--- config.mk ---
export PLATFORM = asap7
export DESIGN_NAME = mdio_master
export DESIGN_NICKNAME = d
export VERILOG_FILES = /design/src/rtl/mdio_master.sv
export SDC_FILE = /design/constraint.sdc
export NUM_CORES = 1
export LEC_CHECK = 0
export ABC_AREA = 1
export BUFFER_PORTS_ARGS = -buffer_cell BUFx3_ASAP7_75t_R
export CAP_MARGIN = 40
export CORE_MARGIN = 1.2
export CORE_UTILIZATION = 50
export CORNER = WC
export DETAILED_ROUTE_END_ITERATION = 12
export PLACE_DENSITY = 0.79
export SLEW_MARGIN = 25
export SYNTH_ARGS = -nofsm -noshare
export SYNTH_HDL_FRONTEND = slang
export SYNTH_SLANG_ARGS = --single-unit
--- constraint.sdc ---
# times in ps, capacitances in fF
create_clock -name clk -period 1086 [get_ports clk]
set_input_delay 217.2 -clock clk [delete_from_list [all_inputs] [get_ports clk]]
set_output_delay 217.2 -clock clk [all_outputs]
set_load 5 [all_outputs]
--- src/rtl/mdio_master.sv ---
// mdio_master: Clause-22 MDIO station-management master.
// Generates MDC from clk, shifts out a 32-bit preamble plus the 32-bit frame
// word MSB first, and for read frames releases the line at turnaround and
// captures 16 data bits from mdio_in.
module mdio_master #(
  parameter int CLK_DIV = 2
) (
  input  logic        clk,
  input  logic        reset,
  input  logic        mdio_start,
  input  logic [31:0] t_data,
  input  logic        mdio_in,
  output logic        mdc,
  output logic        mdio_out,
  output logic        mdio_oe,
  output logic        busy,
  output logic        mdio_done,
  output logic [15:0] rd_data
);

  localparam logic [2:0] ST_IDLE  = 3'd0;
  localparam logic [2:0] ST_PRE   = 3'd1;
  localparam logic [2:0] ST_FRAME = 3'd2;
  localparam logic [2:0] ST_TA    = 3'd3;
  localparam logic [2:0] ST_RD    = 3'd4;

  localparam int               DIV_W    = (CLK_DIV > 1) ? $clog2(CLK_DIV) : 1;
  localparam logic [DIV_W-1:0] DIV_LAST = DIV_W'(CLK_DIV - 1);

  localparam logic [5:0] BIT_FRAME = 6'd32;
  localparam logic [5:0] BIT_TA    = 6'd46;
  localparam logic [5:0] BIT_RD    = 6'd48;
  localparam logic [5:0] BIT_LAST  = 6'd63;

  logic [2:0]       state_q, state_d;
  logic [DIV_W-1:0] div_q, div_d;
  logic [5:0]       bit_q, bit_d;
  logic             mdc_q, mdc_d;
  logic             out_q, out_d;
  logic             oe_q, oe_d;
  logic             done_q, done_d;
  logic [15:0]      rd_q, rd_d;
  logic [31:0]      frame_q, frame_d;
  logic [15:0]      shift_q, shift_d;

  logic             is_rd;
  logic [5:0]       bit_nx;

  // OP == 10 is the only read opcode; everything else is sent as a write.
  assign is_rd  = (frame_q[29:28] == 2'b10);
  assign bit_nx = bit_q + 6'd1;

  function automatic logic [2:0] state_for_bit(input logic [5:0] b, input logic rd);
    if (b < BIT_FRAME)      return ST_PRE;
    if (rd && (b >= BIT_RD)) return ST_RD;
    if (rd && (b >= BIT_TA)) return ST_TA;
    return ST_FRAME;
  endfunction

  // Bits 32..63 map to frame[63-b], which for b in 32..63 is frame[~b[4:0]].
  function automatic logic drive_for_bit(input logic [5:0] b, input logic rd,
                                         input logic [31:0] f);
    if (b < BIT_FRAME)       return 1'b1;
    if (rd && (b >= BIT_TA)) return 1'b0;
    return f[~b[4:0]];
  endfunction

  function automatic logic oe_for_bit(input logic [5:0] b, input logic rd);
    return !(rd && (b >= BIT_TA));
  endfunction

  // Next-state logic: divider, bit counter, line drive and read capture.
  always_comb begin
    state_d = state_q;
    div_d   = div_q;
    bit_d   = bit_q;
    mdc_d   = mdc_q;
    out_d   = out_q;
    oe_d    = oe_q;
    done_d  = 1'b0;
    rd_d    = rd_q;
    frame_d = frame_q;
    shift_d = shift_q;

    if (state_q == ST_IDLE) begin
      mdc_d = 1'b0;
      if (mdio_start) begin
        frame_d = t_data;
        state_d = ST_PRE;
        div_d   = '0;
        bit_d   = '0;
        out_d   = 1'b1;
        oe_d    = 1'b1;
      end
    end else if (div_q == DIV_LAST) begin
      div_d = '0;
      if (!mdc_q) begin
        // Rising MDC: the PHY side has held mdio_in for the whole low phase.
        mdc_d = 1'b1;
        if (state_q == ST_RD) begin
          shift_d = {shift_q[14:0], mdio_in};
        end
      end else begin
        // Falling MDC is the bit boundary; drive only changes here.
        mdc_d = 1'b0;
        if (bit_q == BIT_LAST) begin
          state_d = ST_IDLE;
          out_d   = 1'b0;
          oe_d    = 1'b0;
          done_d  = 1'b1;
          if (is_rd) begin
            rd_d = shift_q;
          end
        end else begin
          bit_d   = bit_nx;
          state_d = state_for_bit(bit_nx, is_rd);
          out_d   = drive_for_bit(bit_nx, is_rd, frame_q);
          oe_d    = oe_for_bit(bit_nx, is_rd);
        end
      end
    end else begin
      div_d = div_q + 1'b1;
    end
  end

  // Control and output registers; reset aborts any frame in progress.
  always_ff @(posedge clk) begin
    if (!reset) begin
      state_q <= ST_IDLE;
      div_q   <= '0;
      bit_q   <= '0;
      mdc_q   <= 1'b0;
      out_q   <= 1'b0;
      oe_q    <= 1'b0;
      done_q  <= 1'b0;
      rd_q    <= 16'h0000;
    end else begin
      state_q <= state_d;
      div_q   <= div_d;
      bit_q   <= bit_d;
      mdc_q   <= mdc_d;
      out_q   <= out_d;
      oe_q    <= oe_d;
      done_q  <= done_d;
      rd_q    <= rd_d;
    end
  end

  // Frame word and read shift register carry data only, no reset needed.
  always_ff @(posedge clk) begin
    frame_q <= frame_d;
    shift_q <= shift_d;
  end

  assign mdc       = mdc_q;
  assign mdio_out  = out_q;
  assign mdio_oe   = oe_q;
  assign busy      = (state_q != ST_IDLE);
  assign mdio_done = done_q;
  assign rd_data   = rd_q;

endmodule

== Word-level counts from Yosys, hierarchy flattened ==
Index checks and enable logic that the tools add are counted.

* Word-level logic and storage cells: 99
* Bits of input ports: 36
* Register bits after elaboration: 78
* Output and inout port bits: 21

* $add $sub $neg: 2
* Muxes and demuxes: 59
* Magnitude comparators: 4
* Reductions and logical operators: 14
* Equality and inequality tests: 5
* Bitwise gates (word level): 5

{| class="wikitable"
|+ Operators with widths
! operator !! count
|-
| two-way mux 1 bit || 42
|-
| two-way mux 3 bit || 11
|-
| two-way mux 6 bit || 5
|-
| >= comparator 6 bit (second input constant) || 2
|-
| AND reduction 4 bit || 2
|-
| adder 6 x 1 -> 6 bit (second input constant) || 1
|-
| == test 6 bit (second input constant) || 1
|-
| less-than comparator 5 x 6 -> 1 bit (second input constant) || 1
|-
| less-than comparator 6 bit (second input constant) || 1
|-
| binary-select mux 1 bit (select 5 bit) || 1
|-
| inverter 5 bit || 1
|-
| AND reduction 5 bit || 1
|-
| inequality test 2 bit (second input constant) || 2
|-
| inverter 1 bit || 4
|-
| nonzero test 2 bit || 2
|-
| OR reduction 4 bit || 1
|-
| == test 3 bit (second input constant) || 1
|-
| logical NOT 3 bit || 1
|-
| AND reduction 3 bit || 1
|-
| nonzero test 3 bit || 1
|-
| == test 2 bit (second input constant) || 1
|-
| logical AND 1 bit || 2
|-
| AND reduction 2 bit || 1
|-
| OR reduction 2 bit || 1
|-
| 2 further kinds || 2
|}

== Depth between registers and ports, before layout ==
Gate-level depths: netlist of run 1.

* Depth after elaboration: 25
* Gate-level depth with buffers: 12
* Gate-level depth less buffers: 11

== Worst setup path before layout of run 1 ==
OpenSTA, ideal clock, no wires.

* Path kind: in2reg
* Start point: input mdio_start
* End point: register bit_q[0]
* Data required time: 1,058.4 ps
* Stages on the path: 6
* Buffers on the path: 1
* Data arrival time: 421.4 ps
* Setup slack: 637.1 ps
* Library setup time: 27.6 ps
* Cell sequence: NAND2x2 -> NAND2x2 -> OA21x2 -> INVx2 -> OA211x2 -> BUFx2

* Word-level cells in the longest chain between the ends: 2

{| class="wikitable"
|+ RTL lines
! item !! line !! text
|-
| start, declared || 10 || <nowiki>input logic mdio_start,</nowiki>
|-
| inequality test 2 bit (no source line) || -- ||
|-
| AND reduction 4 bit (no source line) || -- ||
|-
| end signal, assigned || 140 || <nowiki>bit_q <= bit_d;</nowiki>
|-
| end, declared || 37 || <nowiki>logic [5:0] bit_q, bit_d;</nowiki>
|}

No other way between the ends.
A chain may end at the register's enable or synchronous reset.

== Final worst setup path of run 1 ==
* Start point: register state_q[0]
* End point: output busy

* Word-level cells in the longest chain between the ends: 1

{| class="wikitable"
|+ RTL lines
! item !! line !! text
|-
| start, declared || 35 || <nowiki>logic [2:0] state_q, state_d;</nowiki>
|-
| start signal, assigned || 138 || <nowiki>state_q <= state_d;</nowiki>
|-
| nonzero test 3 bit || 158 || <nowiki>assign busy = (state_q != ST_IDLE);</nowiki>
|-
| end, declared || 16 || <nowiki>output logic busy,</nowiki>
|}

No other way between the ends.

==> run summary, run 1 <==
Final layout
• fraction of layout cells with a size suffix above 1: 0.333
• count of inserted antenna diode cells: 0
• final instance area: 59.1 sq um
• Layout fillers: 546
• Final #Nets: 491
• final core area utilization: 0.556
• post-synthesis to final-layout area growth: 9.09%

CTS
• Bufs on Longest Clock Path: 2
• clock insertion delay at the later pin of the skew report: 100 ps
• number of sinks on the clock net: 78
• Clk pin slew, worst setup/hold paths: 61 ps
• CTS H-tree depth: 3
• TritonCTS clock tree: done
• number of buffers inserted during clock tree synthesis: 9
• setup bufs post-CTS: 0
• number of buffers inserted for hold repair after clock tree synthesis: 0
• buffer type at the clock tree root: BUFx2_ASAP7_75t_R
• number of gates given a new drive strength after cts: 0

Critical path
• data arrival time at the worst-slack endpoint: 467 ps
• master of the slowest instance on the critical path: AND3x1_ASAP7_75t_R
• slowest cell delay on critical path: 127 ps
• worst r2r dst: frame_q[13]
• reg2reg start: state_q[0]
• cell depth of the worst flop-to-flop path: 5
• number of stages on the worst setup path: 3
• launching element of the worst setup path: state_q[0]
• cell family contributing the most delay on the critical path: buffers and inverters
• number of buffer and inverter instances along the worst setup path: 2
• kind of start point of the critical path: flop
• critical setup path kind: flop to primary output
• sequence of cells on the critical path: AND3x1, INVx1, BUFx3
• reg-to-reg setup timing slack: 509 ps
• Critical Path RT: 869 ps
• critical path endpoint: busy
• top fanout value on the critical path: 17
• Critical Path Sink Type: primary output

Die
• count of pins on the block boundary: 57
• starting density of the core: 0.509
• Core Rows: 38
• die height: 12.8 um
• Die Wd: 12.8 um
• die outline area: 164 sq um
• core area: 106 sq um

Timing
• Period Utilization, post-route: 0.630
• pins over their slew limit: 0
• Worst Skew: 9.81 ps
• final critical delay including setup and external delays: 684 ps
• f_max: 1.46 GHz
• remaining max-slew budget at the tightest pin: 0.338
• sum of negative setup slack: 0 ps
• number of hold violations in the final report: 0
• actual transition at the worst max-transition pin: 212 ps
• final number of setup-violating endpoints: 0
• RSZ-0062 raised after global routing: no
• Min Hold Slack: 95.3 ps

Yosys
• commonest cells in the netlist: DFFHQNx1_ASAP7_75t_R (78), NAND2x1_ASAP7_75t_R (59), INVx1_ASAP7_75t_R (56)
• most common cell in the synthesized netlist: DFFHQNx1_ASAP7_75t_R
• average cell area after synthesis: 0.128 sq um
• dominant cells by area after synthesis: DFFHQNx1_ASAP7_75t_R (42%), NAND2x1_ASAP7_75t_R (9.5%), OA21x2_ASAP7_75t_R (7.2%)
• leading area contributor after synthesis: DFFHQNx1_ASAP7_75t_R
• main flop type after synthesis: DFFHQNx1_ASAP7_75t_R
• area of the mapped netlist: 54.2 sq um
• Yosys warnings: 1
• synthesis-stage register bit count: 78
• distinct cell type count after synthesis: 27
• synthesized netlist net count: 459
• cell count after synthesis: 423
• Seq/Total Area, Yosys: 0.420
• post-synthesis async set-or-reset flop share: 0
• area share of the largest cell type after synthesis: 0.420

Placement
• detailed placement HPWL: 617 um
• GP Congestion: 0.592
• PortBufs: 56
• placed instance area: 57.3 sq um

Route
• wire length per cell: 1.54 um
• via/cell ratio: 6.18
• wire length after detailed routing: 826 um
• violation count after the first detailed-route iteration: 67
• M3 Routed Length: 365 um
• number of DRC violations after detailed routing: 0
• drt pass-1 iters: 3
• detailed-route via count: 3,314
• residual antenna-violating net count after detailed routing: 0
• total M4 wirelength after detailed routing: 65 um
• wire length on M2: 353 um

Power and ir drop
• reported leakage power: 751 nW
• internal power of the cells: 0.112 mW
• P per Cell Area: 2590 nW/um^2
• share of total power in combinational logic: 0.175
• net switching fraction of the power: 0.265
• sequential power share: 0.540
• Max IR drop VDD: 1050 uV
• clock share of power: 0.284
• Switch Pwr: 0.0406 mW

Job
• max-cap check violation count: 0

Global routing
• global routing usage summed across all routing layers: 0.0650
• global route overflow: 0
• number of global-route vias before repair: 3,239
• first-pass GRT wire length: 1410 um
• pin count of the biggest net entering global routing: 35

Worst hold path
• Hold WC Path Type: flop to flop

Run status
• status: completed

## power groups by stage
stage	clock network (mW)	registers (mW)	logic, mW
after floorplan	0	0.0851	0.0234
after global placement	0	0.0858	0.0267
after detailed placement	0	0.0858	0.0270
after CTS	0.0442	0.0830	0.0271
after global routing	0.0465	0.0834	0.0284
final	0.0436	0.0829	0.0269
## how the worst min path moves through the flow
stage | depth (start not counted) | endpoint | from | slack, ps
5_1_grt | 2 | frame_q[7] | frame_q[7] | 99
6_report | 2 | frame_q[7] | frame_q[7] | 95
2_1_floorplan | 2 | frame_q[7] | frame_q[7] | 94
3_5_place_dp | 2 | frame_q[7] | frame_q[7] | 97
4_1_cts | 2 | frame_q[7] | frame_q[7] | 96
3_3_place_gp | 2 | frame_q[15] | frame_q[15] | 98
## cells in the final DEF, fill, tap and decap left out, drive strengths merged, types with 3 or more instances in the layout
master and count:
XOR2 3, BUF 72, NOR3 3, AND3 20, NAND2 62, NOR2 28, OR3 3, AOI21 17
AND2 9, DFFHQN 78, OA211 18, AO21 27, INV 62, OAI21 15, OA21 38
## per-stage QoR
step	setup slack, ps	power [mW]	cells
after global routing	366	0.158	536
after detailed placement	500	0.113	520
after CTS	394	0.154	536
after global placement	501	0.113	520
after floorplan	637	0.109	423
final	402	0.153	536
## cells by family (layout without fill, tap and decap cells)
group | count (synthesis) | count (layout) | share of synthesized area
buf+inv | 97 | 134 | 0.126
xor+xnor | 3 | 3 | 0.00888
flops | 78 | 78 | 0.420
compound gates | 117 | 117 | 0.228
simple gates | 128 | 128 | 0.218
## sequential cells by signal, indices dropped and copies added, names as in the netlist, 3 cells and up
register,cells
frame_q,32
rd_data,16
shift_q,16
bit_q,6
state_q,3
## metal layers
| metal | track usage | vias up | part of all wire |
|---|---|---|---|
| M7 | 0 | - | 0 |
| M1 | - | 1405 | - |
| M5 | 0.0322 | 0 | 0.051 |
| M3 | 0.115 | 148 | 0.44 |
| M6 | 0 | 0 | 0 |
| M4 | 0.0249 | 49 | 0.079 |
| M2 | 0.149 | 1712 | 0.43 |
## tightest hold or removal path: stages (launching register included)
cell and delay, ps:
DFFHQNx1_ASAP7_75t_R 87, NAND2x1_ASAP7_75t_R 16, OA21x2_ASAP7_75t_R 24
## area by class of cell
class                           instances  area, sq um  area share
Clock buffer                           13         1.53      0.0259
Clock inverter                          3        0.248     0.00419
Inverter                               59         2.62      0.0444
Multi-Input combinational cell        248         24.6       0.417
Sequential cell                        78         22.7       0.385
Tap cell                               76         2.22      0.0375
Timing Repair Buffer                   59         5.12      0.0866
No activity file was read; power rests on OpenSTA's default activity.
==> run 2: changes to the inputs <==
--- a/config.mk
+++ b/config.mk
@@ -5,14 +5,14 @@
 export SDC_FILE = /design/constraint.sdc
 export NUM_CORES = 1
 export LEC_CHECK = 0
-export ABC_AREA = 1
+export ABC_AREA = 0
 export BUFFER_PORTS_ARGS = -buffer_cell BUFx3_ASAP7_75t_R
 export CAP_MARGIN = 40
 export CORE_MARGIN = 1.2
 export CORE_UTILIZATION = 50
 export CORNER = WC
 export DETAILED_ROUTE_END_ITERATION = 12
-export PLACE_DENSITY = 0.79
+export PLACE_DENSITY = 0.82
 export SLEW_MARGIN = 25
 export SYNTH_ARGS = -nofsm -noshare
 export SYNTH_HDL_FRONTEND = slang
==> constraint.sdc (replaced) <==
# times in ps, capacitances in fF
create_clock -name clk -period 560 [get_ports clk]
set_input_delay 112 -clock clk [delete_from_list [all_inputs] [get_ports clk]]
set_output_delay 112 -clock clk [all_outputs]
set_load 5 [all_outputs]
==> run summary, run 2 <==
Timing
• Worst Skew: 12.4 ps
• final number of setup-violating endpoints: 0
• f_max: 1.92 GHz
• actual transition at the worst max-transition pin: 211 ps
• number of hold violations in the final report: 0
• remaining max-slew budget at the tightest pin: 0.340
• pins over their slew limit: 0
• Period Utilization, post-route: 0.928
• sum of negative setup slack: 0 ps
• final critical delay including setup and external delays: 520 ps
• RSZ-0062 raised after global routing: no

Yosys
• average cell area after synthesis: 0.127 sq um
• synthesis-stage register bit count: 78
• synthesized netlist net count: 453
• area share of the largest cell type after synthesis: 0.429
• Seq/Total Area, Yosys: 0.429
• commonest cells in the netlist: DFFHQNx1_ASAP7_75t_R (78), INVx1_ASAP7_75t_R (54), NOR2x1_ASAP7_75t_R (44)
• area of the mapped netlist: 53.0 sq um
• main flop type after synthesis: DFFHQNx1_ASAP7_75t_R
• Yosys warnings: 1
• cell count after synthesis: 417
• most common cell in the synthesized netlist: DFFHQNx1_ASAP7_75t_R
• post-synthesis async set-or-reset flop share: 0
• distinct cell type count after synthesis: 31
• dominant cells by area after synthesis: DFFHQNx1_ASAP7_75t_R (43%), NOR2x1_ASAP7_75t_R (7.3%), AO21x1_ASAP7_75t_R (6.9%)
• leading area contributor after synthesis: DFFHQNx1_ASAP7_75t_R

Critical path
• cell family contributing the most delay on the critical path: simple AND/OR/NAND/NOR gates
• reg2reg start: state_q[1]
• kind of start point of the critical path: flop
• worst r2r dst: rd_data[5]
• cell depth of the worst flop-to-flop path: 6
• Critical Path RT: 644 ps
• Critical Path Sink Type: flop
• critical path endpoint: rd_data[5]
• data arrival time at the worst-slack endpoint: 604 ps
• number of buffer and inverter instances along the worst setup path: 1
• slowest cell delay on critical path: 151 ps
• master of the slowest instance on the critical path: OR4x2_ASAP7_75t_R
• critical setup path kind: flop to flop
• number of stages on the worst setup path: 6
• top fanout value on the critical path: 32
• reg-to-reg setup timing slack: 40 ps
• launching element of the worst setup path: state_q[1]
• sequence of cells on the critical path: AND3x1, INVx2, NAND2x1, OR4x2, NAND2x1, OA211x2
• cell mode on critical path: NAND2x1_ASAP7_75t_R

Placement
• detailed placement HPWL: 571 um
• PortBufs: 56
• GP Congestion: 0.544

Worst hold path
• Hold WC Path Type: input port to flop

Die
• core area: 102 sq um
• die outline area: 161 sq um
• starting density of the core: 0.520
• Die Wd: 12.7 um
• Core Rows: 37
• die height: 12.7 um
• count of pins on the block boundary: 57

Final layout
• largest register by flop count: frame_q
• fraction of layout cells with a size suffix above 1: 0.327
• area taken by flip-flops and latches: 22.7 sq um
• flip-flop count of the largest register after layout: 32
• most used cells in the layout excluding fill and tap cells: DFFHQNx1_ASAP7_75t_R (78), BUFx3_ASAP7_75t_R (56), INVx1_ASAP7_75t_R (54)
• final core area utilization: 0.579
• Layout fillers: 508
• total area of multi-input combinational cells: 23.7 sq um
• post-synthesis to final-layout area growth: 11.3%
• most common cell after layout, fill and taps aside: DFFHQNx1_ASAP7_75t_R
• Final #Nets: 486
• count of inserted antenna diode cells: 0

Route
• wire length after detailed routing: 805 um
• number of DRC violations after detailed routing: 0
• violation count after the first detailed-route iteration: 137
• drt pass-1 iters: 3
• residual antenna-violating net count after detailed routing: 0
• via/cell ratio: 6.31
• detailed-route via count: 3,337
• wire length per cell: 1.52 um

CTS
• number of gates given a new drive strength after cts: 0
• Bufs on Longest Clock Path: 2
• number of sinks on the clock net: 78
• number of buffers inserted during clock tree synthesis: 9
• Clk pin slew, worst setup/hold paths: 74 ps
• buffer type at the clock tree root: BUFx2_ASAP7_75t_R
• setup bufs post-CTS: 0
• CTS H-tree depth: 3
• clock insertion delay at the later pin of the skew report: 105 ps
• number of buffers inserted for hold repair after clock tree synthesis: 0
• TritonCTS clock tree: done

Power and ir drop
• P per Cell Area: 4790 nW/um^2
• Max IR drop VDD: 2040 uV
• reported leakage power: 779 nW

Global routing
• pin count of the biggest net entering global routing: 65
• global routing usage summed across all routing layers: 0.0625
• global route overflow: 0
• number of global-route vias before repair: 3,076
• first-pass GRT wire length: 1350 um

Run status
• status: completed

Job
• max-cap check violation count: 0

run 2: cell count changes after synthesis, moves of 5 or more:
cell and delta:
AND3x1_ASAP7_75t_R -8, AND4x1_ASAP7_75t_R +6, AO21x1_ASAP7_75t_R +15, AOI21x1_ASAP7_75t_R -14, NAND2x1_ASAP7_75t_R -18, NOR2x1_ASAP7_75t_R +17
OA211x2_ASAP7_75t_R +5, OA21x2_ASAP7_75t_R -13, OAI21x1_ASAP7_75t_R -11, OR3x1_ASAP7_75t_R +6
run 2: metal layers:
layer	share of wire	wire length, um	GRT usage
M2	0.42	341	0.141
M3	0.45	363	0.111
M4	0.089	72	0.0320
M5	0.035	28	0.0242
M6	0	0	0
M7	0	0	0
run 2: final cells by class:
cell class,instances,share of cell area
Multi-Input combinational cell,243,0.402
Inverter,55,0.0410
Clock inverter,5,0.0168
Clock buffer,11,0.0259
Timing Repair Buffer,63,0.0924
Sequential cell,78,0.385
Tap cell,74,0.0366
run 2: worst min path at each step:
stage | depth (start not counted) | slack [ps] | start | end
floorplan | 2 | 95 | shift_q[9] | shift_q[10]
global placement | 2 | 96 | shift_q[11] | shift_q[12]
detailed placement | 2 | 97 | shift_q[12] | shift_q[13]
CTS | 2 | 22 | t_data[8] | frame_q[8]
global route | 2 | 13 | t_data[27] | frame_q[27]
finish | 2 | 26 | t_data[8] | frame_q[8]
run 2: kinds of logic (layout without fill, tap and decap cells):
kind of cell | Yosys count | after routing | share of synthesized area
DFF | 78 | 78 | 0.429
AOI/OAI and AO/OA | 109 | 109 | 0.218
xor gates and xnor gates | 3 | 3 | 0.00908
buffers and inverters | 96 | 134 | 0.124
and+or+nand+nor | 131 | 131 | 0.220
run 2: power breakdown:
part	total [mW]	internal (mW)	switching, mW
Combinational	0.0334	0.0187	0.0142
Clock	0.0998	0.0471	0.0526
Sequential	0.150	0.142	0.00733
run 2: worst reg2reg max path, stage delays in order (launching register included):
cell	delay, ps
DFFHQNx1_ASAP7_75t_R	118
AND3x1_ASAP7_75t_R	55
INVx2_ASAP7_75t_R	34
NAND2x1_ASAP7_75t_R	40
OR4x2_ASAP7_75t_R	152
NAND2x1_ASAP7_75t_R	53
OA211x2_ASAP7_75t_R	46
run 2: through the flow:
stage,hold WS (ps),cells,cell area (sq um),worst slack [ps],total power [mW]
after global routing,13.2,529,59.0,26.5,0.291
final,26.5,529,59.0,40.2,0.283
after detailed placement,97.0,513,56.5,64.5,0.188
after CTS,21.7,529,59.0,47.7,0.284
after global placement,96.4,513,56.5,71.6,0.188
after floorplan,95.5,417,53.0,66.2,0.181
